--- src/rtl/sram_ecc_pkg.sv ---
// Shared constants, FSM state type and the SECDED(39,32) encoder.
// Codeword layout: [31:0] data, [37:32] Hamming check bits, [38] overall parity.
package sram_ecc_pkg;

  localparam int DATA_W = 32;
  localparam int ECC_W  = 7;
  localparam int BITS   = DATA_W + ECC_W;
  localparam int ADDR_W = 11;

  typedef enum logic [1:0] {
    IDLE,
    RD_WAIT,
    RMW_RD,
    RMW_WR
  } state_t;

  // Row k selects the data bits whose Hamming position (3,5,6,7,9,...,38) has bit k set.
  localparam logic [5:0][DATA_W-1:0] H_MAT = {
    32'hFC000000,
    32'h03FFF800,
    32'h03FC07F0,
    32'hE3C3C78E,
    32'h9B33366D,
    32'h56AAAD5B
  };

  // Column j of H: the syndrome produced by a flip of data bit j.
  function automatic logic [5:0] h_col(input int j);
    logic [5:0] col;
    col = '0;
    for (int k = 0; k < 6; k++) begin
      col[k] = H_MAT[k][j];
    end
    return col;
  endfunction

  function automatic logic [ECC_W-1:0] enc(input logic [DATA_W-1:0] d);
    logic [ECC_W-1:0] c;
    c = '0;
    for (int k = 0; k < 6; k++) begin
      c[k] = ^(d & H_MAT[k]);
    end
    c[6] = ^{d, c[5:0]};
    return c;
  endfunction

endpackage

--- src/rtl/secded_39_32_dec.sv ---
// Combinational SECDED decoder: corrects any single flipped bit, flags double flips.
// On a double error the raw data bits pass through unchanged.
module secded_39_32_dec
  import sram_ecc_pkg::*;
(
  input  logic [BITS-1:0]   cw_i,
  output logic [DATA_W-1:0] data_o,
  output logic              err_corr_o,
  output logic              err_uncorr_o
);

  logic [5:0]        syn;
  logic              par;
  logic [DATA_W-1:0] flip;

  generate
    for (genvar gi = 0; gi < 6; gi++) begin : g_syn
      assign syn[gi] = (^(cw_i[DATA_W-1:0] & H_MAT[gi])) ^ cw_i[DATA_W+gi];
    end
    // Syndromes that point at a check bit match no data column, so data is left alone.
    for (genvar gi = 0; gi < DATA_W; gi++) begin : g_flip
      assign flip[gi] = par && (syn == h_col(gi));
    end
  endgenerate

  assign par          = ^cw_i;
  assign err_corr_o   = par;
  assign err_uncorr_o = !par && (syn != 6'd0);
  assign data_o       = cw_i[DATA_W-1:0] ^ flip;

endmodule

--- src/rtl/sram_ecc_ctrl.sv ---
// SECDED front-end for a 2048x39 single-port SRAM: encoded writes, corrected reads,
// and read-modify-write for byte-masked writes. RAM ports are driven combinationally.
module sram_ecc_ctrl
  import sram_ecc_pkg::*;
#(
  parameter int CNT_W = 16
) (
  input  logic              clk,
  input  logic              rst_n,
  input  logic              req_valid,
  output logic              req_ready,
  input  logic              req_we,
  input  logic [ADDR_W-1:0] req_addr,
  input  logic [DATA_W-1:0] req_wdata,
  input  logic [3:0]        req_be,
  output logic              rsp_valid,
  output logic [DATA_W-1:0] rsp_rdata,
  output logic              rsp_err_corr,
  output logic              rsp_err_uncorr,
  output logic [CNT_W-1:0]  corr_cnt,
  output logic              ram_ce,
  output logic              ram_we,
  output logic [ADDR_W-1:0] ram_addr,
  output logic [BITS-1:0]   ram_wd,
  output logic [BITS-1:0]   ram_wmask,
  input  logic [BITS-1:0]   ram_rd
);

  state_t            state_q;
  logic [ADDR_W-1:0] addr_q;
  logic [DATA_W-1:0] wdata_q;
  logic [3:0]        be_q;
  logic              rsp_valid_q;
  logic [DATA_W-1:0] rsp_rdata_q;
  logic              rsp_err_corr_q;
  logic              rsp_err_uncorr_q;
  logic [CNT_W-1:0]  corr_cnt_q;

  logic [DATA_W-1:0] dec_data;
  logic              dec_corr;
  logic              dec_uncorr;
  logic [DATA_W-1:0] merged_d;
  logic              accept;
  logic              be_full;
  logic              be_none;

  secded_39_32_dec u_dec (
    .cw_i        (ram_rd),
    .data_o      (dec_data),
    .err_corr_o  (dec_corr),
    .err_uncorr_o(dec_uncorr)
  );

  generate
    for (genvar gi = 0; gi < 4; gi++) begin : g_merge
      assign merged_d[8*gi +: 8] = be_q[gi] ? wdata_q[8*gi +: 8] : dec_data[8*gi +: 8];
    end
  endgenerate

  assign accept  = (state_q == IDLE) && req_valid;
  assign be_full = (req_be == 4'hF);
  assign be_none = (req_be == 4'h0);

  assign req_ready      = rst_n && (state_q == IDLE);
  assign rsp_valid      = rsp_valid_q;
  assign rsp_rdata      = rsp_rdata_q;
  assign rsp_err_corr   = rsp_err_corr_q;
  assign rsp_err_uncorr = rsp_err_uncorr_q;
  assign corr_cnt       = corr_cnt_q;

  // Gated by rst_n so the macro sees no access while reset is held, whatever the request.
  always_comb begin
    ram_ce    = 1'b0;
    ram_we    = 1'b0;
    ram_addr  = '0;
    ram_wd    = '0;
    ram_wmask = '0;
    if (rst_n) begin
      if (accept) begin
        if (!req_we) begin
          ram_ce   = 1'b1;
          ram_addr = req_addr;
        end else if (be_full) begin
          ram_ce    = 1'b1;
          ram_we    = 1'b1;
          ram_addr  = req_addr;
          ram_wd    = {enc(req_wdata), req_wdata};
          ram_wmask = '1;
        end else if (!be_none) begin
          ram_ce   = 1'b1;
          ram_addr = req_addr;
        end
      end else if (state_q == RMW_WR) begin
        ram_ce    = 1'b1;
        ram_we    = 1'b1;
        ram_addr  = addr_q;
        ram_wd    = {enc(wdata_q), wdata_q};
        ram_wmask = '1;
      end
    end
  end

  always_ff @(posedge clk or negedge rst_n) begin
    if (!rst_n) begin
      state_q          <= IDLE;
      addr_q           <= '0;
      wdata_q          <= '0;
      be_q             <= '0;
      rsp_valid_q      <= 1'b0;
      rsp_rdata_q      <= '0;
      rsp_err_corr_q   <= 1'b0;
      rsp_err_uncorr_q <= 1'b0;
      corr_cnt_q       <= '0;
    end else begin
      rsp_valid_q <= 1'b0;
      case (state_q)
        IDLE: begin
          if (req_valid) begin
            if (!req_we) begin
              state_q <= RD_WAIT;
            end else if (!be_full && !be_none) begin
              addr_q  <= req_addr;
              wdata_q <= req_wdata;
              be_q    <= req_be;
              state_q <= RMW_RD;
            end
          end
        end
        RD_WAIT: begin
          rsp_valid_q      <= 1'b1;
          rsp_rdata_q      <= dec_data;
          rsp_err_corr_q   <= dec_corr;
          rsp_err_uncorr_q <= dec_uncorr;
          if (dec_corr && (corr_cnt_q != '1)) begin
            corr_cnt_q <= corr_cnt_q + CNT_W'(1);
          end
          state_q <= IDLE;
        end
        RMW_RD: begin
          if (dec_uncorr) begin
            // Abandon the merge: rewriting would bake the corrupted bytes into a clean codeword.
            rsp_valid_q      <= 1'b1;
            rsp_rdata_q      <= '0;
            rsp_err_corr_q   <= 1'b0;
            rsp_err_uncorr_q <= 1'b1;
            state_q          <= IDLE;
          end else begin
            wdata_q <= merged_d;
            if (dec_corr && (corr_cnt_q != '1)) begin
              corr_cnt_q <= corr_cnt_q + CNT_W'(1);
            end
            state_q <= RMW_WR;
          end
        end
        RMW_WR: begin
          state_q <= IDLE;
        end
        default: begin
          state_q <= IDLE;
        end
      endcase
    end
  end

endmodule

--- config.mk ---
export PLATFORM = ihp-sg13g2
export DESIGN_NAME = sram_ecc_ctrl
export DESIGN_NICKNAME = d
export VERILOG_FILES = /design/src/rtl/sram_ecc_pkg.sv /design/src/rtl/secded_39_32_dec.sv /design/src/rtl/sram_ecc_ctrl.sv
export SDC_FILE = /design/constraint.sdc
export NUM_CORES = 1
export LEC_CHECK = 0
export BUFFER_PORTS_ARGS = -buffer_cell sg13g2_buf_1
export CAP_MARGIN = 5
export CORE_AREA = 18 18 183 186
export DETAILED_ROUTE_END_ITERATION = 10
export DIE_AREA = 0 0 201 204
export PLACE_DENSITY = 0.78
export SLEW_MARGIN = 20
export SYNTH_ARGS = -nofsm -noshare
export SYNTH_HDL_FRONTEND = slang
export SYNTH_SLANG_ARGS = --single-unit
--- constraint.sdc ---
create_clock -name clk -period 2 [get_ports clk]
set_input_delay 0.1 -clock clk [delete_from_list [all_inputs] [get_ports clk]]
set_output_delay 0.1 -clock clk [all_outputs]
set_load 0.005 [all_outputs]
--- ihp-sg13g2_excerpts/config.mk ---
# Some lines of ihp-sg13g2/config.mk
# The design's config.mk overrides what is set with ?=.
export DONT_USE_CELLS += \
sg13g2_lgcp_1 \
sg13g2_sighold \
sg13g2_slgcp_1 \
sg13g2_dfrbp_2
export IO_PLACER_V ?= Metal2
export IO_PLACER_H ?= Metal3
export CORE_MARGIN ?= 17.5
export PLACE_DENSITY ?= 0.65
export MIN_ROUTING_LAYER    ?= Metal2
export MAX_ROUTING_LAYER    ?= Metal5
--- ihp-sg13g2_excerpts/tech.lef ---
# Some lines of ihp-sg13g2/lef/sg13g2_tech.lef
LAYER Metal1
  TYPE ROUTING ;
  DIRECTION HORIZONTAL ;
  PITCH 0.42 ;
  WIDTH 0.16 ;
END Metal1
LAYER Metal2
  TYPE ROUTING ;
  DIRECTION VERTICAL ;
  PITCH 0.48 ;
  WIDTH 0.20 ;
END Metal2
LAYER Metal3
  TYPE ROUTING ;
  DIRECTION HORIZONTAL ;
  PITCH 0.42 ;
  WIDTH 0.20 ;
END Metal3
LAYER Metal4
  TYPE ROUTING ;
  DIRECTION VERTICAL ;
  PITCH 0.48 ;
  WIDTH 0.20 ;
END Metal4
LAYER Metal5
  TYPE ROUTING ;
  DIRECTION HORIZONTAL ;
  PITCH 0.42 ;
  WIDTH 0.20 ;
END Metal5
# Some lines of ihp-sg13g2/lef/sg13g2_stdcell.lef
SITE CoreSite
  CLASS CORE ;
  SIZE 0.48 BY 3.78 ;
END CoreSite
--- ihp-sg13g2_excerpts/setRC.tcl ---
# Some lines of ihp-sg13g2/setRC.tcl
# Resistance in kohm and capacitance in pF, per um of wire. Final timing uses extracted values instead.
set_layer_rc -layer Metal2 -resistance 2.53519E-03 -capacitance 1.69121E-04
set_layer_rc -layer Metal3 -resistance 1.54329E-03 -capacitance 1.82832E-04
set_layer_rc -layer Metal4 -resistance 6.31424E-04 -capacitance 1.66454E-04
set_layer_rc -layer Metal5 -resistance 6.84051E-04 -capacitance 8.57431E-05
set_wire_rc -signal -resistance 2.07259E-03 -capacitance 1.73072E-04
set_wire_rc -clock -resistance 2.48603E-03 -capacitance 1.44812E-04
--- ihp-sg13g2_excerpts/cells.lib ---
/* Parts of the Liberty data used for synthesis and timing (excerpt, values as in the source).
   Cells: for some kinds of gate, the type with the most total area after synthesis of run 1. It
   also covers part of the worst setup path after synthesis of run 1. Delay tables are given for
   some arcs of that path, cut to the rows and columns near its slews and loads. Where several
   tables fit an arc's edges, the slowest sets its delay; tables that set no delay on this path are
   left out. Everything else is left out. */
/* ihp-sg13g2/lib/sg13g2_stdcell_typ_1p20V_25C.lib */
library (sg13g2_stdcell_typ_1p20V_25C) {
  delay_model : table_lookup;
  capacitive_load_unit (1,pf);
  leakage_power_unit : "1pW";
  time_unit : "1ns";
  voltage_unit : "1V";
  input_threshold_pct_fall : 50;
  input_threshold_pct_rise : 50;
  nom_temperature : 25;
  nom_voltage : 1.2;
  output_threshold_pct_fall : 50;
  output_threshold_pct_rise : 50;
  slew_lower_threshold_pct_fall : 20;
  slew_lower_threshold_pct_rise : 20;
  slew_upper_threshold_pct_fall : 80;
  slew_upper_threshold_pct_rise : 80;
  operating_conditions (sg13g2_stdcell_typ_1p20V_25C) {
    process : 1;
    temperature : 25;
    voltage : 1.2;
  }
  lu_table_template (TIMING_DELAY_7x7ds1) {
    variable_1 : input_net_transition;
    variable_2 : total_output_net_capacitance;
  }
  cell (sg13g2_a21o_1) {
    area : 12.7008;
    pin (X) {
      direction : "output";
      function : "((A1*A2)+B1)";
      timing () {
        related_pin : "B1";
        timing_sense : positive_unate;
        timing_type : combinational;
        when : "(A1 * !A2)";
        cell_fall (TIMING_DELAY_7x7ds1) {
          index_1 ("0.0186, 0.0966, 0.174");
          index_2 ("0.001, 0.0234, 0.039");
          values ( \
            "0.0901402, 0.154753, 0.190701", \
            "0.12255, 0.187535, 0.223801", \
            "0.146158, 0.212662, 0.249121" \
          );
        }
      }
    }
    pin (A1) {
      direction : "input";
      capacitance : 0.00271758;
    }
    pin (A2) {
      direction : "input";
      capacitance : 0.00280734;
    }
    pin (B1) {
      direction : "input";
      capacitance : 0.00263163;
    }
  }
  cell (sg13g2_a22oi_1) {
    area : 10.8486;
    cell_leakage_power : 138.865;
    pin (Y) {
      direction : "output";
      function : "!((A1*A2)+(B1*B2))";
      timing () {
        related_pin : "A2";
        timing_sense : negative_unate;
        timing_type : combinational;
        when : "(A1 * B1)";
        cell_fall (TIMING_DELAY_7x7ds1) {
          index_1 ("0.0966, 0.174");
          index_2 ("0.001, 0.0234");
          values ( \
            "0.0785711, 0.180684", \
            "0.0991092, 0.213344" \
          );
        }
      }
    }
    pin (A1) {
      direction : "input";
      capacitance : 0.00310361;
    }
    pin (A2) {
      direction : "input";
      capacitance : 0.00309569;
    }
    pin (B1) {
      direction : "input";
      capacitance : 0.00303787;
    }
    pin (B2) {
      direction : "input";
      capacitance : 0.00301539;
    }
  }
  cell (sg13g2_buf_1) {
    area : 7.2576;
    pin (X) {
      direction : "output";
      function : "A";
      timing () {
        related_pin : "A";
        timing_sense : positive_unate;
        timing_type : combinational;
        cell_fall (TIMING_DELAY_7x7ds1) {
          index_1 ("0.0186, 0.0966");
          index_2 ("0.001, 0.0234, 0.039");
          values ( \
            "0.0526983, 0.107891, 0.142774", \
            "0.0854813, 0.142136, 0.177085" \
          );
        }
      }
    }
    pin (A) {
      direction : "input";
      capacitance : 0.00226339;
    }
  }
  cell (sg13g2_dfrbpq_1) {
    area : 48.9888;
    cell_leakage_power : 510.516;
    pin (Q) {
      direction : "output";
      function : "IQ";
    }
    pin (CLK) {
      direction : "input";
      capacitance : 0.00276968;
    }
    pin (D) {
      direction : "input";
      capacitance : 0.00141962;
    }
    pin (RESET_B) {
      direction : "input";
      capacitance : 0.00508666;
    }
    ff (IQ,IQN) {
      clear : "RESET_B'";
      clocked_on : "CLK";
      next_state : "D";
    }
  }
  cell (sg13g2_mux2_2) {
    area : 19.9584;
    pin (X) {
      direction : "output";
      function : "(!S*A0)+(S*A1)";
      timing () {
        related_pin : "S";
        timing_sense : negative_unate;
        timing_type : combinational;
        when : "(A0 * !A1)";
        cell_fall (TIMING_DELAY_7x7ds1) {
          index_1 ("0.0966, 0.174, 0.3294, 0.6408");
          index_2 ("0.001, 0.0468");
          values ( \
            "0.193317, 0.272163", \
            "0.214624, 0.293276", \
            "0.245266, 0.323874", \
            "0.28999, 0.36845" \
          );
        }
      }
    }
    pin (A0) {
      direction : "input";
      capacitance : 0.00277208;
    }
    pin (A1) {
      direction : "input";
      capacitance : 0.00287527;
    }
    pin (S) {
      direction : "input";
      capacitance : 0.00504218;
    }
  }
  cell (sg13g2_nor4_1) {
    area : 10.8864;
    pin (Y) {
      direction : "output";
      function : "!(A+B+C+D)";
      timing () {
        related_pin : "D";
        timing_sense : negative_unate;
        timing_type : combinational;
        cell_rise (TIMING_DELAY_7x7ds1) {
          index_1 ("0.0186, 0.0966");
          index_2 ("0.001, 0.0234");
          values ( \
            "0.0712824, 0.340684", \
            "0.0957404, 0.36616" \
          );
        }
      }
    }
    pin (A) {
      direction : "input";
      capacitance : 0.00298675;
    }
    pin (B) {
      direction : "input";
      capacitance : 0.003003;
    }
    pin (C) {
      direction : "input";
      capacitance : 0.00297233;
    }
    pin (D) {
      direction : "input";
      capacitance : 0.00283259;
    }
  }
  cell (sg13g2_xnor2_1) {
    area : 14.5152;
    cell_leakage_power : 194.767;
    pin (Y) {
      direction : "output";
      function : "!(A^B)";
      timing () {
        related_pin : "A";
        timing_sense : non_unate;
        timing_type : combinational;
        cell_rise (TIMING_DELAY_7x7ds1) {
          index_1 ("0.0966, 0.174");
          index_2 ("0.001, 0.0234");
          values ( \
            "0.0819378, 0.218583", \
            "0.0990472, 0.246367" \
          );
        }
      }
      timing () {
        related_pin : "B";
        timing_sense : positive_unate;
        timing_type : combinational;
        when : "A";
        cell_rise (TIMING_DELAY_7x7ds1) {
          index_1 ("0.0186, 0.0966, 0.174, 0.3294");
          index_2 ("0.001, 0.0234");
          values ( \
            "0.0680719, 0.134896", \
            "0.100331, 0.168662", \
            "0.121679, 0.190904", \
            "0.151833, 0.223555" \
          );
        }
      }
      timing () {
        related_pin : "B";
        timing_sense : non_unate;
        timing_type : combinational;
        cell_rise (TIMING_DELAY_7x7ds1) {
          index_1 ("0.0186, 0.0966, 0.174");
          index_2 ("0.001, 0.0234, 0.039");
          values ( \
            "0.04714, 0.18021, 0.270233", \
            "0.0754391, 0.216223, 0.306536", \
            "0.0931871, 0.250497, 0.341779" \
          );
        }
      }
    }
    pin (A) {
      direction : "input";
      capacitance : 0.00562179;
    }
    pin (B) {
      direction : "input";
      capacitance : 0.00508831;
    }
  }
}
* Word-level counts from Yosys, hierarchy flattened
Index checks and enable logic that the tools add are counted.
** Operators by class
- Reduce and logical (&&, ||, !) cells :: 75
- Bitwise logic cells :: 7
- Muxes and demuxes :: 51
- $add $sub $neg :: 1
- Eq/ne operators :: 47
** Operator list (number)
- $reduce_xor 32->1 :: 18
- $mux 39 :: 10
- $mux 32 :: 5
- $pmux 32 s2 :: 2
- $eq 6x5->1 const B :: 15
- $reduce_xor 38->1 :: 2
- $mux 11 :: 6
- $eq 6x4->1 const B :: 7
- $reduce_xor 39->1 :: 1
- $logic_and 1x1->1 :: 37
- $eq 6x6->1 const B :: 6
- $mux 16 :: 2
- $mux 8 :: 4
- $pmux 16 s2 :: 1
- $xor 32x32->32 :: 1
- $reduce_and 6->1 :: 4
- $eq 6x3->1 const B :: 3
- $add 16x1->16 const B :: 1
- $ne 16x16->1 const B :: 1
- $ne 2x2->1 const B :: 8
- $mux 1 :: 13
- $mux 2 :: 4
- $eq 6x2->1 const B :: 1
- $pmux 1 s2 :: 3
- other kinds (15) :: 26
** Storage, ports and cells
- Input bits :: 90
- Flip-flop bits (word level) :: 100
- Word-level logic and storage cells :: 193

* Longest topological paths before layout
Gate-level depths: netlist of run 1.
- Word-level depth :: 8
- Mapped depth :: 12
- Gate-level depth less buffers :: 10

* Modules after synthesis
Synthesis of run 1 repeated with hierarchy kept, for this count alone.
** Second synthesis, totals
- Cells, all modules :: 893
- Area, all modules :: 13251.1 µm²
** Modules (own cells, without submodules)
- sram_ecc_ctrl :: sequential area each 4898.9 µm², area each 11028.5 µm², times used 1, cells an instance 714
- secded_39_32_dec :: sequential area each 0.0 µm², area each 2222.6 µm², times used 1, cells an instance 179

* Least setup slack after synthesis of run 1
OpenSTA, ideal clock, no wires.
- Path type :: input-to-reg
- Start point :: input ram_rd[10]
- End point :: register wdata_q[17]
- Path buffers :: 2
- Data arrival time :: 1.779 ns
- Library setup time :: 0.119 ns
- Data required time :: 1.881 ns
- Setup slack :: 0.102 ns
- Stages on the path :: 12
- Cells stage by stage :: xor2_1 -> xnor2_1 -> xnor2_1 -> xnor2_1 -> xnor2_1 -> mux2_2 -> buf_1 -> buf_1 -> nor4_1 -> xnor2_1 -> a22oi_1 -> a21o_1
** Between the ends
- Cells in the longest elaborated chain, start to end :: 8
- Elaborated cells on any way between the ends :: 20
- Those cells by class :: 2 x eq/ne; 3 x mux; 5 x bitwise; 10 x reduce/logical
** Ends and longest elaborated chain
- from (decl) :: line sram_ecc_ctrl.sv:26 : input logic [BITS-1:0] ram_rd
- $reduce_xor 32->1 :: line secded_39_32_dec.sv:18 : assign syn[gi] = (^(cw_i[DATA_W-1:0] & H_MAT[gi])) ^ cw_i[DATA_W+gi];
- $xor 1x1->1 :: line secded_39_32_dec.sv:18
- $eq 6x5->1 :: line secded_39_32_dec.sv:22 : assign flip[gi] = par && (syn == h_col(gi));
- $logic_and 1x1->1 :: line secded_39_32_dec.sv:22
- $xor 32x32->32 :: line secded_39_32_dec.sv:29 : assign data_o = cw_i[DATA_W-1:0] ^ flip;
- $mux 8 :: line sram_ecc_ctrl.sv:56 : assign merged_d[8*gi +: 8] = be_q[gi] ? wdata_q[8*gi +: 8] : dec_data[8*gi +: 8];
- $mux 32 :: line sram_ecc_ctrl.sv:140 : if (dec_uncorr) begin
- $pmux 32 s2 :: line sram_ecc_ctrl.sv:116 : case (state_q)
- to (signal assigned) :: line sram_ecc_ctrl.sv:123 : wdata_q <= req_wdata;
- to (signal assigned) :: line sram_ecc_ctrl.sv:148 : wdata_q <= merged_d;
- to (decl) :: line sram_ecc_ctrl.sv:31 : logic [DATA_W-1:0] wdata_q;
Several ways; a longest one is shown, not always the timed one. The select of a mux whose other input is x is not followed.
A chain may end at the register's enable or synchronous reset.

* Worst setup path in the final report of run 1
- Start point :: register wdata_q[17]
- End point :: output ram_wd[38]
** Between the ends
- Cells in the longest elaborated chain, start to end :: 5
- Elaborated cells on any way between the ends :: 8
- Those cells by class :: 3 x mux; 5 x reduce/logical
** Ends and longest elaborated chain
- $reduce_xor 32->1 :: line sram_ecc_pkg.sv:41 : c[k] = ^(d & H_MAT[k]);
- $reduce_xor 38->1 * :: line sram_ecc_pkg.sv:43 : c[6] = ^{d, c[5:0]};
- $mux 39 * :: line sram_ecc_ctrl.sv:93 : end else if (state_q == RMW_WR) begin
- $mux 39 * :: line sram_ecc_ctrl.sv:79 : if (accept) begin
- $mux 39 * :: line sram_ecc_ctrl.sv:78 : if (rst_n) begin
- to (decl) :: line sram_ecc_ctrl.sv:24 : output logic [BITS-1:0] ram_wd,
Every way passes the cells marked *; elsewhere a longest branch is shown, timed or not.

* The excerpt's cells in the synthesized netlist of run 1
** Cells by type
- dfrbpq_1 :: number 100, area of all instances 4898.9 µm²
- xnor2_1 :: number 214, area of all instances 3106.3 µm²
- a22oi_1 :: number 84, area of all instances 911.3 µm²
- buf_1 :: number 81, area of all instances 587.9 µm²
- a21o_1 :: number 32, area of all instances 406.4 µm²
- nor4_1 :: number 13, area of all instances 141.5 µm²
- mux2_2 :: number 3, area of all instances 59.9 µm²
- other types (21) :: number 321, area of all instances 3060.9 µm²
- total :: number 848, area of all instances 13173.0 µm²

* Slew, load and delay along the worst setup path after synthesis of run 1
OpenSTA, ideal clock, no wires.
** Launch
- Path type :: input-to-reg
- Arrival at the input port :: 0.1000 ns
** Arc by arc
- xor2_1 :: arc B to X, transitions rise to rise, input slew 0.0000 ns, fanout 2, load capacitance 0.0113 pF, cell delay 0.1263 ns
- xnor2_1 :: arc A to Y, transitions rise to rise, input slew 0.1206 ns, fanout 2, load capacitance 0.0113 pF, cell delay 0.1517 ns
- xnor2_1 :: arc A to Y, transitions rise to rise, input slew 0.1289 ns, fanout 2, load capacitance 0.0108 pF, cell delay 0.1506 ns
- xnor2_1 :: arc B to Y, transitions rise to rise, input slew 0.1256 ns, fanout 1, load capacitance 0.0051 pF, cell delay 0.1209 ns
- xnor2_1 :: arc B to Y, transitions rise to rise, input slew 0.0885 ns, fanout 4, load capacitance 0.0209 pF, cell delay 0.1970 ns
- mux2_2 :: arc S to X, transitions rise to fall, input slew 0.2075 ns, fanout 1, load capacitance 0.0022 pF, cell delay 0.2233 ns
- buf_1 :: arc A to X, transitions fall to fall, input slew 0.0362 ns, fanout 6, load capacitance 0.0159 pF, cell delay 0.0971 ns
- buf_1 :: arc A to X, transitions fall to fall, input slew 0.0583 ns, fanout 10, load capacitance 0.0280 pF, cell delay 0.1357 ns
- nor4_1 :: arc D to Y, transitions fall to rise, input slew 0.0939 ns, fanout 1, load capacitance 0.0051 pF, cell delay 0.1445 ns
- xnor2_1 :: arc B to Y, transitions rise to rise, input slew 0.1563 ns, fanout 2, load capacitance 0.0067 pF, cell delay 0.1343 ns
- a22oi_1 :: arc A2 to Y, transitions rise to fall, input slew 0.1053 ns, fanout 1, load capacitance 0.0026 pF, cell delay 0.0881 ns
- a21o_1 :: arc B1 to X, transitions fall to fall, input slew 0.0618 ns, fanout 1, load capacitance 0.0014 pF, cell delay 0.1093 ns
** At the end point
- Data arrival time :: 1.7789 ns
- Data required time :: 1.8810 ns
- Setup slack :: 0.1021 ns

==> reports/summary.log, run 1 <==
INFO  synth          post-synth-top-area-cell=dfrbpq_1
INFO  status         run_status=finished, violations left
INFO  hold_path      min-delay-path-class=primary input to flop
INFO  timing         max-slew-margin-rel=89.2%
INFO  cts            cts_tree=done
INFO  place          post-dp-hpwl=29200um
INFO  synth          synth.yosys.warnings=1
INFO  setup_path     setup.worst_path.class=flop to output port
INFO  die            num_rows=44
INFO  detailed_routing totalWireLength=35000um
INFO  detailed_routing drt.antenna.violating_nets=0
INFO  place          dp.cells=1138
INFO  place          routabilityCongestion=0.570
INFO  setup_path     timing.reg2reg.setup_slack=0.44ns
INFO  timing         worst_slew_pin_slew=0.272ns
INFO  die            ios=233
INFO  global_routing grt_overflow_total=0
INFO  cts            htree_num_levels=4
INFO  setup_path     start_kind=flop
INFO  finish         finish.instance_area=16400um^2
INFO  finish         final-instance-count-excl-fill=1189
INFO  detailed_routing drcViolationCount=0
INFO  timing         final_min_period_over_clock_period=94.4%
INFO  finish         layout.nets=1269
INFO  power          vdd_ir_drop_max=0.0131V
INFO  place          dpl-instance-area=15300um^2
INFO  power          post_layout_power=0.0123W
INFO  cts            deepest_clock_path_buffer_count=2
INFO  global_routing global_route_wire_length_before_repair=52400um
INFO  synth          number_of_instances_in_the_synthesized_netlist=848
INFO  detailed_routing post_drt_via_cell_ratio=6.02
INFO  setup_path     critical_path.endpoint=ram_wd[38]
INFO  setup_path     worst_r2r_startpoint=state_q[0]$_DFFE_PN0P_
INFO  die            chipWidth=201um
INFO  global_routing antenna_found_initial=0
INFO  synth          ys_seq_area_share=37.2%
INFO  die            placeableCoreArea=27400um^2
INFO  finish         final_layout_size_suffix_gt1_share=3.87%
INFO  finish         final_common_cell=buf_1
INFO  global_routing gr-usage-all-layers=11.2%
INFO  finish         antenna_cells=0
INFO  power          powerDensity=746nW/um^2
INFO  detailed_routing detail_route.iter0.violations=476
INFO  setup_path     critPathCaptureType=output port
INFO  setup_path     setup.worst_path.start=wdata_q[17]$_DFFE_PN0P_
INFO  cts            tritoncts_num_sinks=100
INFO  timing         finalWorstPathRequiredPeriod=1.89ns
INFO  timing         fanout_violations=1
INFO  synth          synth.distinct_cells=28
INFO  die            die-height=204um
INFO  finish         final_cell_mix=buf_1 (375), xnor2_1 (214), dfrbpq_1 (98)
INFO  synth          postSynthRegisterBits=100
INFO  detailed_routing wl_per_cell=29.4um
INFO  die            tap_cells=0
INFO  detailed_routing drtPass1Iterations=5
INFO  global_routing grt_start_max_net_pins=17
INFO  die            initial_utilization=48.1%
INFO  detailed_routing num_vias=7153
INFO  synth          post_synthesis_instance_area=13200um^2
INFO  place          port_buffers=232
INFO  setup_path     reg2reg_capture_point=wdata_q[1]$_DFFE_PN0P_
INFO  cts            numCtsBuffers=17
INFO  cts            ctsRootBufferMaster=buf_8
INFO  setup_path     rr_worst_depth=8
INFO  synth          synth_area_leaders=dfrbpq_1 (37%), xnor2_1 (24%), a22oi_1 (6.9%)
INFO  synth          synth_nets=938
INFO  finish         area.growth.synth_to_final=24.6%
INFO  flow_run       cap_violations=0
INFO  synth          netlist.area_leader.share=37.2%
INFO  status         failed_checks=max-fanout violations
INFO  timing         timing_max_transition_violations_final=0
INFO  die            floorplan.die_area=41000um^2
INFO  power          total_leakage_power=782nW
INFO  finish         count_of_filler_cells_inserted_in_the_layout=1478
INFO  timing         fmax=0.530GHz
INFO  timing         clock_skew=0.00626ns
INFO  synth          synth.avg_cell_area=15.5um^2
INFO  timing         hold_violations=0
INFO  timing         timing.final.setup_violations=0
INFO  setup_path     worstPathRequired=1.90ns
INFO  cts            clkSlewWorstSetupHoldPaths=0.03ns
INFO  setup_path     cp_max_fo=4
INFO  setup_path     cp_data_arrival_time=1.79ns
INFO  global_routing first_global_vias=7255
INFO  cts            clkLatencyLatePin=0.30ns
power breakdown:
group | internal [W] | switching, W
Combinational | 0.00282 | 0.00321
Sequential | 0.00391 | 0.000501
Clock | 0.00121 | 0.000601
Total | 0.00794 | 0.00431
worst max-delay path, stage by stage, from the launching register on:
cell and delay [ns]:
dfrbpq_2 0.22, xor2_1 0.17, xor2_1 0.22, xnor2_1 0.14
xnor2_1 0.12, xnor2_1 0.14, xor2_1 0.16, xor2_1 0.10
o21ai_1 0.13, buf_1 0.11
stage by stage:
| stage | setup slack (ns) | hold slack [ns] | TNS (ns) | util (%) |
|---|---|---|---|---|
| floorplan | 0.102 | 0.181 | 0 | - |
| global placement | 0.00505 | 0.272 | 0 | 56.0 |
| detailed placement | -0.0421 | 0.276 | -0.198 | 56.0 |
| CTS | 0.00611 | 0.00492 | 0 | 59.6 |
| global route | -0.00236 | 0.0125 | -0.00236 | 60.0 |
| finish | 0.113 | 0.0247 | 0 | 60.0 |
cells in the mapped netlist, drive strengths merged:
cell type and instances:
a21oi 6, mux2 18, a22oi 84, nand2 87
dfrbpq 100, nor2b 49, and2 2, nor4 13
or2 8, nand4 3, a21o 32, or3 2
inv 11, nand2b 7, nand3 11, and4 1
xor2 34, and3 1, xnor2 214, buf 91
o21ai 37, nor2 12, nor3 25
final cells by class:
type / count / area [um^2] / area share, %
Sequential cell: 100 / 4900 / 29.9
Timing Repair Buffer: 403 / 3100 / 18.9
Clock buffer: 17 / 749 / 4.56
Multi-Input combinational cell: 646 / 7540 / 45.9
Clock inverter: 12 / 65.3 / 0.398
Inverter: 11 / 59.9 / 0.365
worst min-delay path by stage:
stage	cells past startpoint	end	startpoint	slack (ns)
floorplan	1	state_q[0]$_DFFE_PN0P_	req_we	0.18
global placement	2	rsp_rdata[27]$_DFFE_PN0P_	rsp_rdata[27]$_DFFE_PN0P_	0.27
detailed placement	2	rsp_rdata[11]$_DFFE_PN0P_	rsp_rdata[11]$_DFFE_PN0P_	0.28
CTS	2	addr_q[4]$_DFFE_PN0P_	req_addr[4]	0.005
global route	2	addr_q[3]$_DFFE_PN0P_	req_addr[3]	0.01
finish	2	addr_q[4]$_DFFE_PN0P_	req_addr[4]	0.02
repair_timing:
item,in CTS,in global routing
setup endpoints to repair,1,17
hold endpoints to repair,10,0
resized for setup,1,5
pin swaps,0,8
setup buffers,0,11
hold buffers,11,0
logic make-up after synthesis:
group	count (synthesis)	synth area share (%)
buffers and inverters	102	5.61
muxes	18	2.52
DFF	100	37.2
and+or+nand+nor	221	14.4
xor gates and xnor gates	248	27.3
AOI/OAI and AO/OA	159	13.0
state kept, by name (all words and copies together) (netlist names):
signal / count
rsp_rdata: 32
rsp_err_corr: 1
addr_q: 11
wdata_q: 32
rsp_valid: 1
corr_cnt: 16
rsp_err_uncorr: 1
be_q: 4
state_q: 2
per-layer routing:
| metal | global-route usage (%) | wire length, um | vias up |
|---|---|---|---|
| Metal2 | 28.3 | 18400 | 3302 |
| Metal5 | 0 | 17 | - |
| Metal3 | 17.0 | 14600 | 273 |
| Metal1 | - | - | 3575 |
| Metal4 | 0.527 | 1930 | 3 |
Power figures use the tool's default switching activity.
==> run 2, diff against run 1 <==
--- a/config.mk
+++ b/config.mk
@@ -7,11 +7,12 @@
 export LEC_CHECK = 0
 export BUFFER_PORTS_ARGS = -buffer_cell sg13g2_buf_1
 export CAP_MARGIN = 5
-export CORE_AREA = 18 18 183 186
+export CORE_AREA = 18 18 184 187
 export DETAILED_ROUTE_END_ITERATION = 10
-export DIE_AREA = 0 0 201 204
+export DIE_AREA = 0 0 202 205
 export PLACE_DENSITY = 0.78
 export SLEW_MARGIN = 20
 export SYNTH_ARGS = -nofsm -noshare
 export SYNTH_HDL_FRONTEND = slang
+export SYNTH_HIERARCHICAL = 1
 export SYNTH_SLANG_ARGS = --single-unit
==> run 2 against run 1 <==
Total power up 1.7%. Wire length up 0.77%. Largest power group unchanged. Critical path type is now primary input to flop. Synthesized cell count up 5.3%. Maximum frequency down 1.1%. The run still ends with max-fanout violations unresolved. First-iteration DRC count up 1.7%. Count of clock-buffer cells in the layout unchanged.
==> reports/summary.log, run 2 <==
INFO  place          routabilityCongestion=0.606 [+6.3%]
INFO  timing         finalWorstPathRequiredPeriod=1.91ns [+0.0210 ns]
INFO  synth          post-synth-top-area-cell=dfrbpq_1
INFO  synth          synth_ff_type=dfrbpq_1
INFO  timing         hold_violations=0 [unchanged]
INFO  global_routing first_global_vias=7291 [+0.50%]
INFO  global_routing grt_start_max_net_pins=17 [unchanged]
INFO  die            die-height=205um [+0.49%]
INFO  setup_path     setup.worst_path.class=primary input to flop
INFO  power          post_layout_power=0.0125W [+1.7%]
INFO  power          vdd_ir_drop_max=0.0163V [+24%]
INFO  synth          synth.yosys.warnings=4 [+3]
INFO  cts            clkLatencyLatePin=0.30ns [about the same]
INFO  setup_path     start_kind=primary input
INFO  synth          synth.avg_cell_area=14.8um^2 [-4.5%]
INFO  power          powerDensity=735nW/um^2 [-1.5%]
INFO  die            placeableCoreArea=27500um^2 [+0.58%]
INFO  timing         rsz0062_at_grt=yes
INFO  cts            ctsRootBufferMaster=buf_8
INFO  setup_path     cp_max_fo=6 [+2]
INFO  cts            cts_tree=done
INFO  finish         antenna_cells=0 [unchanged]
INFO  timing         timing.final.setup_violations=0 [unchanged]
INFO  detailed_routing maxUsedRoutingLayer=Metal4
INFO  synth          post_synthesis_instance_area=13300um^2 [+0.59%]
INFO  global_routing gr-usage-all-layers=11.2% [+0.036 points]
INFO  power          power_switching=0.00440W [+1.9%]
INFO  status         run_status=finished, violations left
INFO  global_routing antenna_found_initial=0 [unchanged]
INFO  place          port_buffers=232 [unchanged]
INFO  finish         final_layout_size_suffix_gt1_share=6.48% [+2.6 points]
INFO  cts            deepest_clock_path_buffer_count=2 [unchanged]
INFO  setup_path     worstPathRequired=2.17ns [+0.27 ns]
INFO  die            initial_utilization=48.1% [about the same]
INFO  cts            htree_num_levels=4 [unchanged]
INFO  finish         final_cell_mix=buf_1 (373), xnor2_1 (212), dfrbpq_1 (98)
INFO  detailed_routing drtPass1Iterations=5 [unchanged]
INFO  synth          synth_nets=983 [+4.8%]
INFO  detailed_routing num_vias=7252 [+1.4%]
INFO  detailed_routing drt.antenna.violating_nets=0 [unchanged]
INFO  power          total_leakage_power=761nW [-2.7%]
INFO  synth          synth_top_cells_by_count=xnor2_1 (212), dfrbpq_1 (100), a22oi_1 (82)
INFO  die            num_rows=44 [unchanged]
INFO  timing         final_min_period_over_clock_period=95.4% [+1.1 points]
INFO  detailed_routing wl_per_cell=27.9um [-5.4%]
INFO  finish         multi_input_comb_area=7500um^2 [-0.53%]
INFO  finish         final_common_cell=buf_1
INFO  setup_path     critPathCaptureType=flop
INFO  power          internal_power_contribution=0.00806W [+1.5%]
INFO  finish         sequential_cell_area=4900um^2 [unchanged]
INFO  power          clkPwrFrac=14.7% [about the same]
INFO  setup_path     setup.worst_path.start=ram_rd[4]
INFO  synth          number_of_instances_in_the_synthesized_netlist=893 [+5.3%]
INFO  power          power.combinational.fraction=50.5% [+1.3 points]
INFO  power          netSwitchingFraction=35.3% [+0.093 points]
INFO  timing         fmax=0.524GHz [-1.1%]
INFO  timing         worst_slew_pin_slew=0.349ns [+0.0769 ns]
INFO  timing         clock_skew=0.00360ns [-0.00266 ns]
INFO  synth          synth.distinct_cells=26 [-7.1%]
INFO  place          post-dp-hpwl=29800um [+2.2%]
INFO  setup_path     worst_r2r_startpoint=state_q[0]$_DFFE_PN0P_
INFO  synth          synth_area_leaders=dfrbpq_1 (37%), xnor2_1 (23%), a22oi_1 (6.7%)
INFO  timing         fanout_violations=1 [unchanged]
INFO  detailed_routing wl_metal2=17300um [-6.3%]
INFO  detailed_routing detail_route.iter0.violations=484 [+1.7%]
INFO  die            tap_cells=0 [unchanged]
INFO  die            floorplan.die_area=41400um^2 [+0.99%]
INFO  finish         layout.nets=1346 [+6.1%]
INFO  global_routing grt_overflow_total=0 [unchanged]
INFO  synth          netlist.area_leader.share=37.0% [-0.22 points]
INFO  global_routing global_route_wire_length_before_repair=52700um [+0.52%]
INFO  hold_path      hold_path.startpoint=req_addr[8]
INFO  finish         count_of_filler_cells_inserted_in_the_layout=1501 [+1.6%]
INFO  flow_run       cap_violations=0 [unchanged]
INFO  setup_path     timing.reg2reg.setup_slack=0.45ns [about the same]
INFO  timing         max-slew-margin-rel=86.1% [-3.1 points]
INFO  place          dpl-instance-area=15700um^2 [+2.6%]
INFO  detailed_routing wl_metal4=1580um [-18%]
INFO  synth          synth.most_common_cell=xnor2_1
INFO  hold_path      min-delay-path-class=primary input to flop
INFO  synth          postSynthRegisterBits=100 [unchanged]
INFO  finish         finish.instance_area=16900um^2 [+3.2%]
INFO  detailed_routing post_drt_via_cell_ratio=5.73 [-4.8%]
INFO  synth          ys_seq_area_share=37.0% [-0.22 points]
INFO  cts            tritoncts_num_sinks=100 [unchanged]
INFO  cts            clkSlewWorstSetupHoldPaths=0.03ns [about the same]
INFO  die            ios=233 [unchanged]
INFO  finish         area.growth.synth_to_final=27.8%
INFO  detailed_routing drcViolationCount=0 [unchanged]
INFO  timing         timing_max_transition_violations_final=0 [unchanged]
INFO  detailed_routing totalWireLength=35300um [+0.77%]
INFO  cts            numCtsBuffers=17 [unchanged]
INFO  detailed_routing routed-wl-metal3=16400um [+12%]
INFO  status         failed_checks=max-fanout violations
INFO  setup_path     cp_data_arrival_time=2.08ns [+0.29 ns]
INFO  die            chipWidth=202um [+0.50%]
INFO  power          seqPwrFrac=34.7% [-1.3 points]
[run 2: critical path, stage by stage]
cell and delay [ns]:
buf_2 0.06, xnor2_1 0.10, xnor2_1 0.13, xnor2_1 0.13, xnor2_1 0.15, xnor2_1 0.14
xnor2_1 0.18, mux2_2 0.23, a21oi_2 0.08, buf_2 0.10, nand2b_1 0.08, o21ai_1 0.05
and2_2 0.12, o21ai_1 0.05, buf_4 0.13, buf_4 0.11, nand2_1 0.07, o21ai_1 0.05
[run 2: what timing repair did]
action                                 CTS  global route
setup buffers                            0             6
hold buffers                            14             0
setup endpoints to repair                2            58
pin swaps                                0            24
resized for setup                        1            29
endpoints found under the hold margin   14             0
cloned                                   0             0
[run 2: kinds of logic after synthesis]
kind of cell           after synthesis  share of synthesized area (%)
buffers and inverters              133                           6.91
flip-flops                         100                           37.0
AO/OA/AOI/OAI                      169                           12.7
XOR/XNOR                           251                           27.5
AND/OR/NAND/NOR                    225                           13.8
multiplexers                        15                           2.08
[run 2: worst paths after layout]
kind | end | depth (start not counted)
setup / recovery | wdata_q[1]$_DFFE_PN0P_ | 18
hold / removal | addr_q[8]$_DFFE_PN0P_ | 2
setup reg to reg | wdata_q[6]$_DFFE_PN0P_ | 8
hold reg to reg | corr_cnt[13]$_DFFE_PN0P_ | 1
max in group asynchronous | rsp_rdata[8]$_DFFE_PN0P_ | 5
min in group asynchronous | wdata_q[30]$_DFFE_PN0P_ | 2
[run 2: stage by stage]
| stage | setup slack [ns] | instances | util, % | hold WS, ns | TNS (ns) |
|---|---|---|---|---|---|
| 3_5_place_dp | -0.262 | 1217 | 57.1 | 0.283 | -11.30 |
| 5_1_grt | -0.0130 | 1266 | 61.5 | 0.00783 | -0.0177 |
| 3_3_place_gp | -0.203 | 1217 | 57.1 | 0.278 | -8.27 |
| 4_1_cts | 0.0391 | 1260 | 60.9 | 0.00226 | 0 |
| 2_1_floorplan | -0.153 | 893 | - | 0.196 | -3.19 |
| 6_report | 0.0919 | 1266 | 61.5 | 0.0171 | 0 |
[run 2: power groups by stage]
stage | registers (W) | logic (W) | clock network (W)
floorplan | 0.00419 | 0.00460 | 0
global placement | 0.00430 | 0.00598 | 0
detailed placement | 0.00433 | 0.00612 | 0
CTS | 0.00431 | 0.00616 | 0.00186
global route | 0.00439 | 0.00678 | 0.00193
finish | 0.00432 | 0.00630 | 0.00184
[run 2: area by class of cell]
class	count	share of cell area, %
Multi-Input combinational cell	660	44.3
Sequential cell	100	28.9
Timing Repair Buffer	430	20.5
Clock buffer	17	4.42
Inverter	47	1.52
Clock inverter	12	0.386
[run 2: per-layer routing]
layer	up-vias	global-route usage, %
Metal5	-	0
Metal4	0	0.489
Metal3	248	18.3
Metal2	3272	27.3
Metal1	3732	-
==> run 3, diff against run 2 <==
--- a/config.mk
+++ b/config.mk
@@ -10,7 +10,7 @@
 export CORE_AREA = 18 18 184 187
 export DETAILED_ROUTE_END_ITERATION = 10
 export DIE_AREA = 0 0 202 205
-export PLACE_DENSITY = 0.78
+export PLACE_DENSITY = 0.77
 export SLEW_MARGIN = 20
 export SYNTH_ARGS = -nofsm -noshare
 export SYNTH_HDL_FRONTEND = slang
==> run 3 against run 2 <==
The flow still finishes with violations (max-fanout violations). Critical path depth is the same. Clock power about the same. Via count is 0.41% higher. Hold slack got worse by 0.00090 ns. Count of clock-buffer cells in the layout unchanged. First-iteration DRC count down 17%. Design area rose by 0.31%. Wire length fell by 0.73%. Combinational power rose by 4.9%. Core utilization grew 0.19 points. Maximum frequency is 1.1% higher.
==> reports/summary.log, run 3 (same netlist as run 2, synthesis figures left out) <==
INFO  timing         clock_skew=0.00621ns [+0.00262 ns]
INFO  power          clkPwrFrac=14.3% [-0.4 points]
INFO  detailed_routing wl_metal2=17200um [-0.18%]
INFO  cts            deepest_clock_path_buffer_count=2 [unchanged]
INFO  finish         final_cell_mix=buf_1 (384), xnor2_1 (212), dfrbpq_1 (92)
INFO  cts            tritoncts_num_sinks=100 [unchanged]
INFO  detailed_routing wl_per_cell=27.5um [-1.3%]
INFO  timing         finalWorstPathRequiredPeriod=1.89ns [-0.0212 ns]
INFO  setup_path     start_kind=primary input
INFO  setup_path     critPathCaptureType=flop
INFO  setup_path     critical_path.most_common_cell=xnor2_1
INFO  setup_path     slowest_delay=0.19ns [-0.04 ns]
INFO  global_routing grt_overflow_total=0 [unchanged]
INFO  power          post_layout_power=0.0128W [+2.5%]
INFO  setup_path     worst_path_dominant_cell_family=XOR/XNOR gates
INFO  cts            ctsRootBufferMaster=buf_8
INFO  power          netSwitchingFraction=35.4% [+0.15 points]
INFO  global_routing global_route_wire_length_before_repair=51500um [-2.2%]
INFO  setup_path     cpMaxStageDelayCell=mux2_2
INFO  detailed_routing post_drt_via_cell_ratio=5.72 [-0.14%]
INFO  status         run_status=finished, violations left
INFO  setup_path     worstPathRequired=2.17ns [about the same]
INFO  timing         hold_violations=0 [unchanged]
INFO  die            placeableCoreArea=27500um^2 [unchanged]
INFO  setup_path     setup.worst_path.start=ram_rd[34]
INFO  timing         rsz0062_at_grt=yes
INFO  power          powerDensity=751nW/um^2 [+2.2%]
INFO  flow_run       cap_violations=0 [unchanged]
INFO  status         failed_checks=max-fanout violations
INFO  detailed_routing totalWireLength=35000um [-0.73%]
INFO  place          routabilityCongestion=0.601 [-0.83%]
INFO  setup_path     crit_path_cell_trace=buf_1, xor2_1, xnor2_1, xnor2_1, xnor2_1, xnor2_1, xnor2_1, buf_2, mux2_2, a21oi_2, buf_2, nand2b_1, o21ai_1, and2_2, o21ai_1, buf_2, buf_1, o21ai_1
INFO  place          port_buffers=232 [unchanged]
INFO  global_routing first_global_vias=7194 [-1.3%]
INFO  setup_path     cp_max_fo=7 [+1]
INFO  detailed_routing detail_route.iter0.violations=401 [-17%]
INFO  die            num_rows=44 [unchanged]
INFO  die            tap_cells=0 [unchanged]
INFO  detailed_routing num_vias=7282 [+0.41%]
INFO  place          dpl_worst_slack=-0.250ns [+0.0117 ns]
INFO  setup_path     critical_path.endpoint=wdata_q[27]$_DFFE_PN0P_
INFO  detailed_routing routed-wl-metal3=16300um [-1.0%]
INFO  global_routing grt_start_max_net_pins=17 [unchanged]
INFO  power          total_leakage_power=764nW [+0.37%]
INFO  setup_path     critical_path_cell_count=18 [unchanged]
INFO  detailed_routing drcViolationCount=0 [unchanged]
INFO  finish         final_common_cell=buf_1
INFO  power          power.combinational.fraction=51.8% [+1.3 points]
INFO  timing         fanout_violations=1 [unchanged]
INFO  place          post-dp-hpwl=29300um [-1.7%]
INFO  power          power_switching=0.00453W [+3.0%]
INFO  die            initial_utilization=48.1% [unchanged]
INFO  detailed_routing drt.antenna.violating_nets=0 [unchanged]
INFO  global_routing gr-usage-all-layers=10.9% [-0.30 points]
INFO  power          vdd_ir_drop_max=0.0126V [-23%]
INFO  timing         final_min_period_over_clock_period=94.3% [-1.1 points]
INFO  die            chipWidth=202um [unchanged]
INFO  timing         layout_setup_ws=0.113ns [+0.0212 ns]
INFO  setup_path     reg2reg_capture_point=addr_q[7]$_DFFE_PN0P_
INFO  cts            clkLatencyLatePin=0.30ns [about the same]
INFO  setup_path     worst_r2r_startpoint=state_q[1]$_DFFE_PN0P_
INFO  timing         fmax=0.530GHz [+1.1%]
INFO  timing         timing_max_transition_violations_final=0 [unchanged]
INFO  detailed_routing wl_metal4=1500um [-5.1%]
INFO  setup_path     path_buf_inv=5 [+1]
INFO  cts            clkSlewWorstSetupHoldPaths=0.03ns [about the same]
INFO  power          seqPwrFrac=33.9% [-0.8 points]
INFO  timing         timing.final.setup_violations=0 [unchanged]
INFO  hold_path      min-delay-path-class=primary input to flop
INFO  die            floorplan.die_area=41400um^2 [unchanged]
INFO  cts            numCtsBuffers=17 [unchanged]
INFO  detailed_routing drtPass1Iterations=4 [-1]
INFO  global_routing antenna_found_initial=0 [unchanged]
INFO  finish         antenna_cells=0 [unchanged]
INFO  power          internal_power_contribution=0.00824W [+2.3%]
INFO  timing         max-slew-margin-rel=87.4% [+1.3 points]
INFO  die            ios=233 [unchanged]
INFO  cts            cts_tree=done
INFO  finish         area.growth.synth_to_final=28.2%
INFO  setup_path     timing.reg2reg.setup_slack=0.60ns [+0.15 ns]
INFO  setup_path     setup.worst_path.class=primary input to flop
INFO  cts            htree_num_levels=4 [unchanged]
INFO  die            die-height=205um [unchanged]
INFO  finish         layout.nets=1353 [+0.52%]
INFO  finish         final_layout_size_suffix_gt1_share=7.07% [+0.59 points]
INFO  finish         post-route-util=61.7% [+0.19 points]
INFO  setup_path     rr_worst_depth=7 [-1]
INFO  setup_path     cp_data_arrival_time=2.06ns [-0.02 ns]
INFO  timing         worst_slew_pin_slew=0.316ns [-0.0329 ns]
run 3: cell types whose count changed in the layout (fill, tap and decap cells not counted), sizes merged:
cell / change
dlygate4sd3: -6
buf: +13
run 3: power by group through the flow:
stage	Sequential [W]	Combinational (W)	Clock, W
after floorplan	0.00419	0.00460	0
after global placement	0.00430	0.00599	0
after detailed placement	0.00432	0.00609	0
after CTS	0.00430	0.00616	0.00185
after global routing	0.00439	0.00711	0.00192
final	0.00433	0.00661	0.00183
run 3: worst min-delay path by stage:
| stage | slack (ns) | cells past startpoint | start | endpoint |
|---|---|---|---|---|
| floorplan | 0.20 | 0 | rst_n | addr_q[0]$_DFFE_PN0P_ |
| global placement | 0.28 | 1 | corr_cnt[7]$_DFFE_PN0P_ | corr_cnt[7]$_DFFE_PN0P_ |
| detailed placement | 0.28 | 1 | corr_cnt[13]$_DFFE_PN0P_ | corr_cnt[13]$_DFFE_PN0P_ |
| CTS | 0.0006 | 2 | req_addr[9] | addr_q[9]$_DFFE_PN0P_ |
| global route | 0.004 | 2 | req_addr[10] | addr_q[10]$_DFFE_PN0P_ |
| finish | 0.02 | 2 | req_addr[3] | addr_q[3]$_DFFE_PN0P_ |
run 3: per-layer routing:
metal / up-vias / share of wire [%] / GRT usage (%)
Metal3: 246 / 46 / 17.8
Metal5: - / 0.063 / 0
Metal4: 4 / 4.3 / 0.0760
Metal1: 3734 / - / -
Metal2: 3298 / 49 / 26.9
run 3: timing repair:
action / in CTS / in global routing
gates resized for setup: 0 / 36
setup endpoints to repair: 0 / 56
endpoints found under the hold margin: 6 / 2
setup buffers: 0 / 20
hold buffers: 6 / 2
run 3: metrics by stage:
step                area (um^2)  hold WS [ns]  instances  TNS [ns]
floorplan                 13300         0.196        893     -3.19
global placement          15700         0.278       1216     -6.80
detailed placement        15700         0.279       1216    -12.02
CTS                       16600      0.000552       1251         0
global route              17000       0.00393       1273   -0.0494
finish                    17000        0.0162       1273         0
run 3: cell type report:
| class | instances | area [um^2] |
|---|---|---|
| inverter | 47 | 258 |
| clock buffer | 17 | 749 |
| timing repair buffer | 437 | 3510 |
| clock inverter | 12 | 65.3 |
| multi-input combinational | 660 | 7500 |
| fill | 1471 | 10500 |
| sequential | 100 | 4910 |
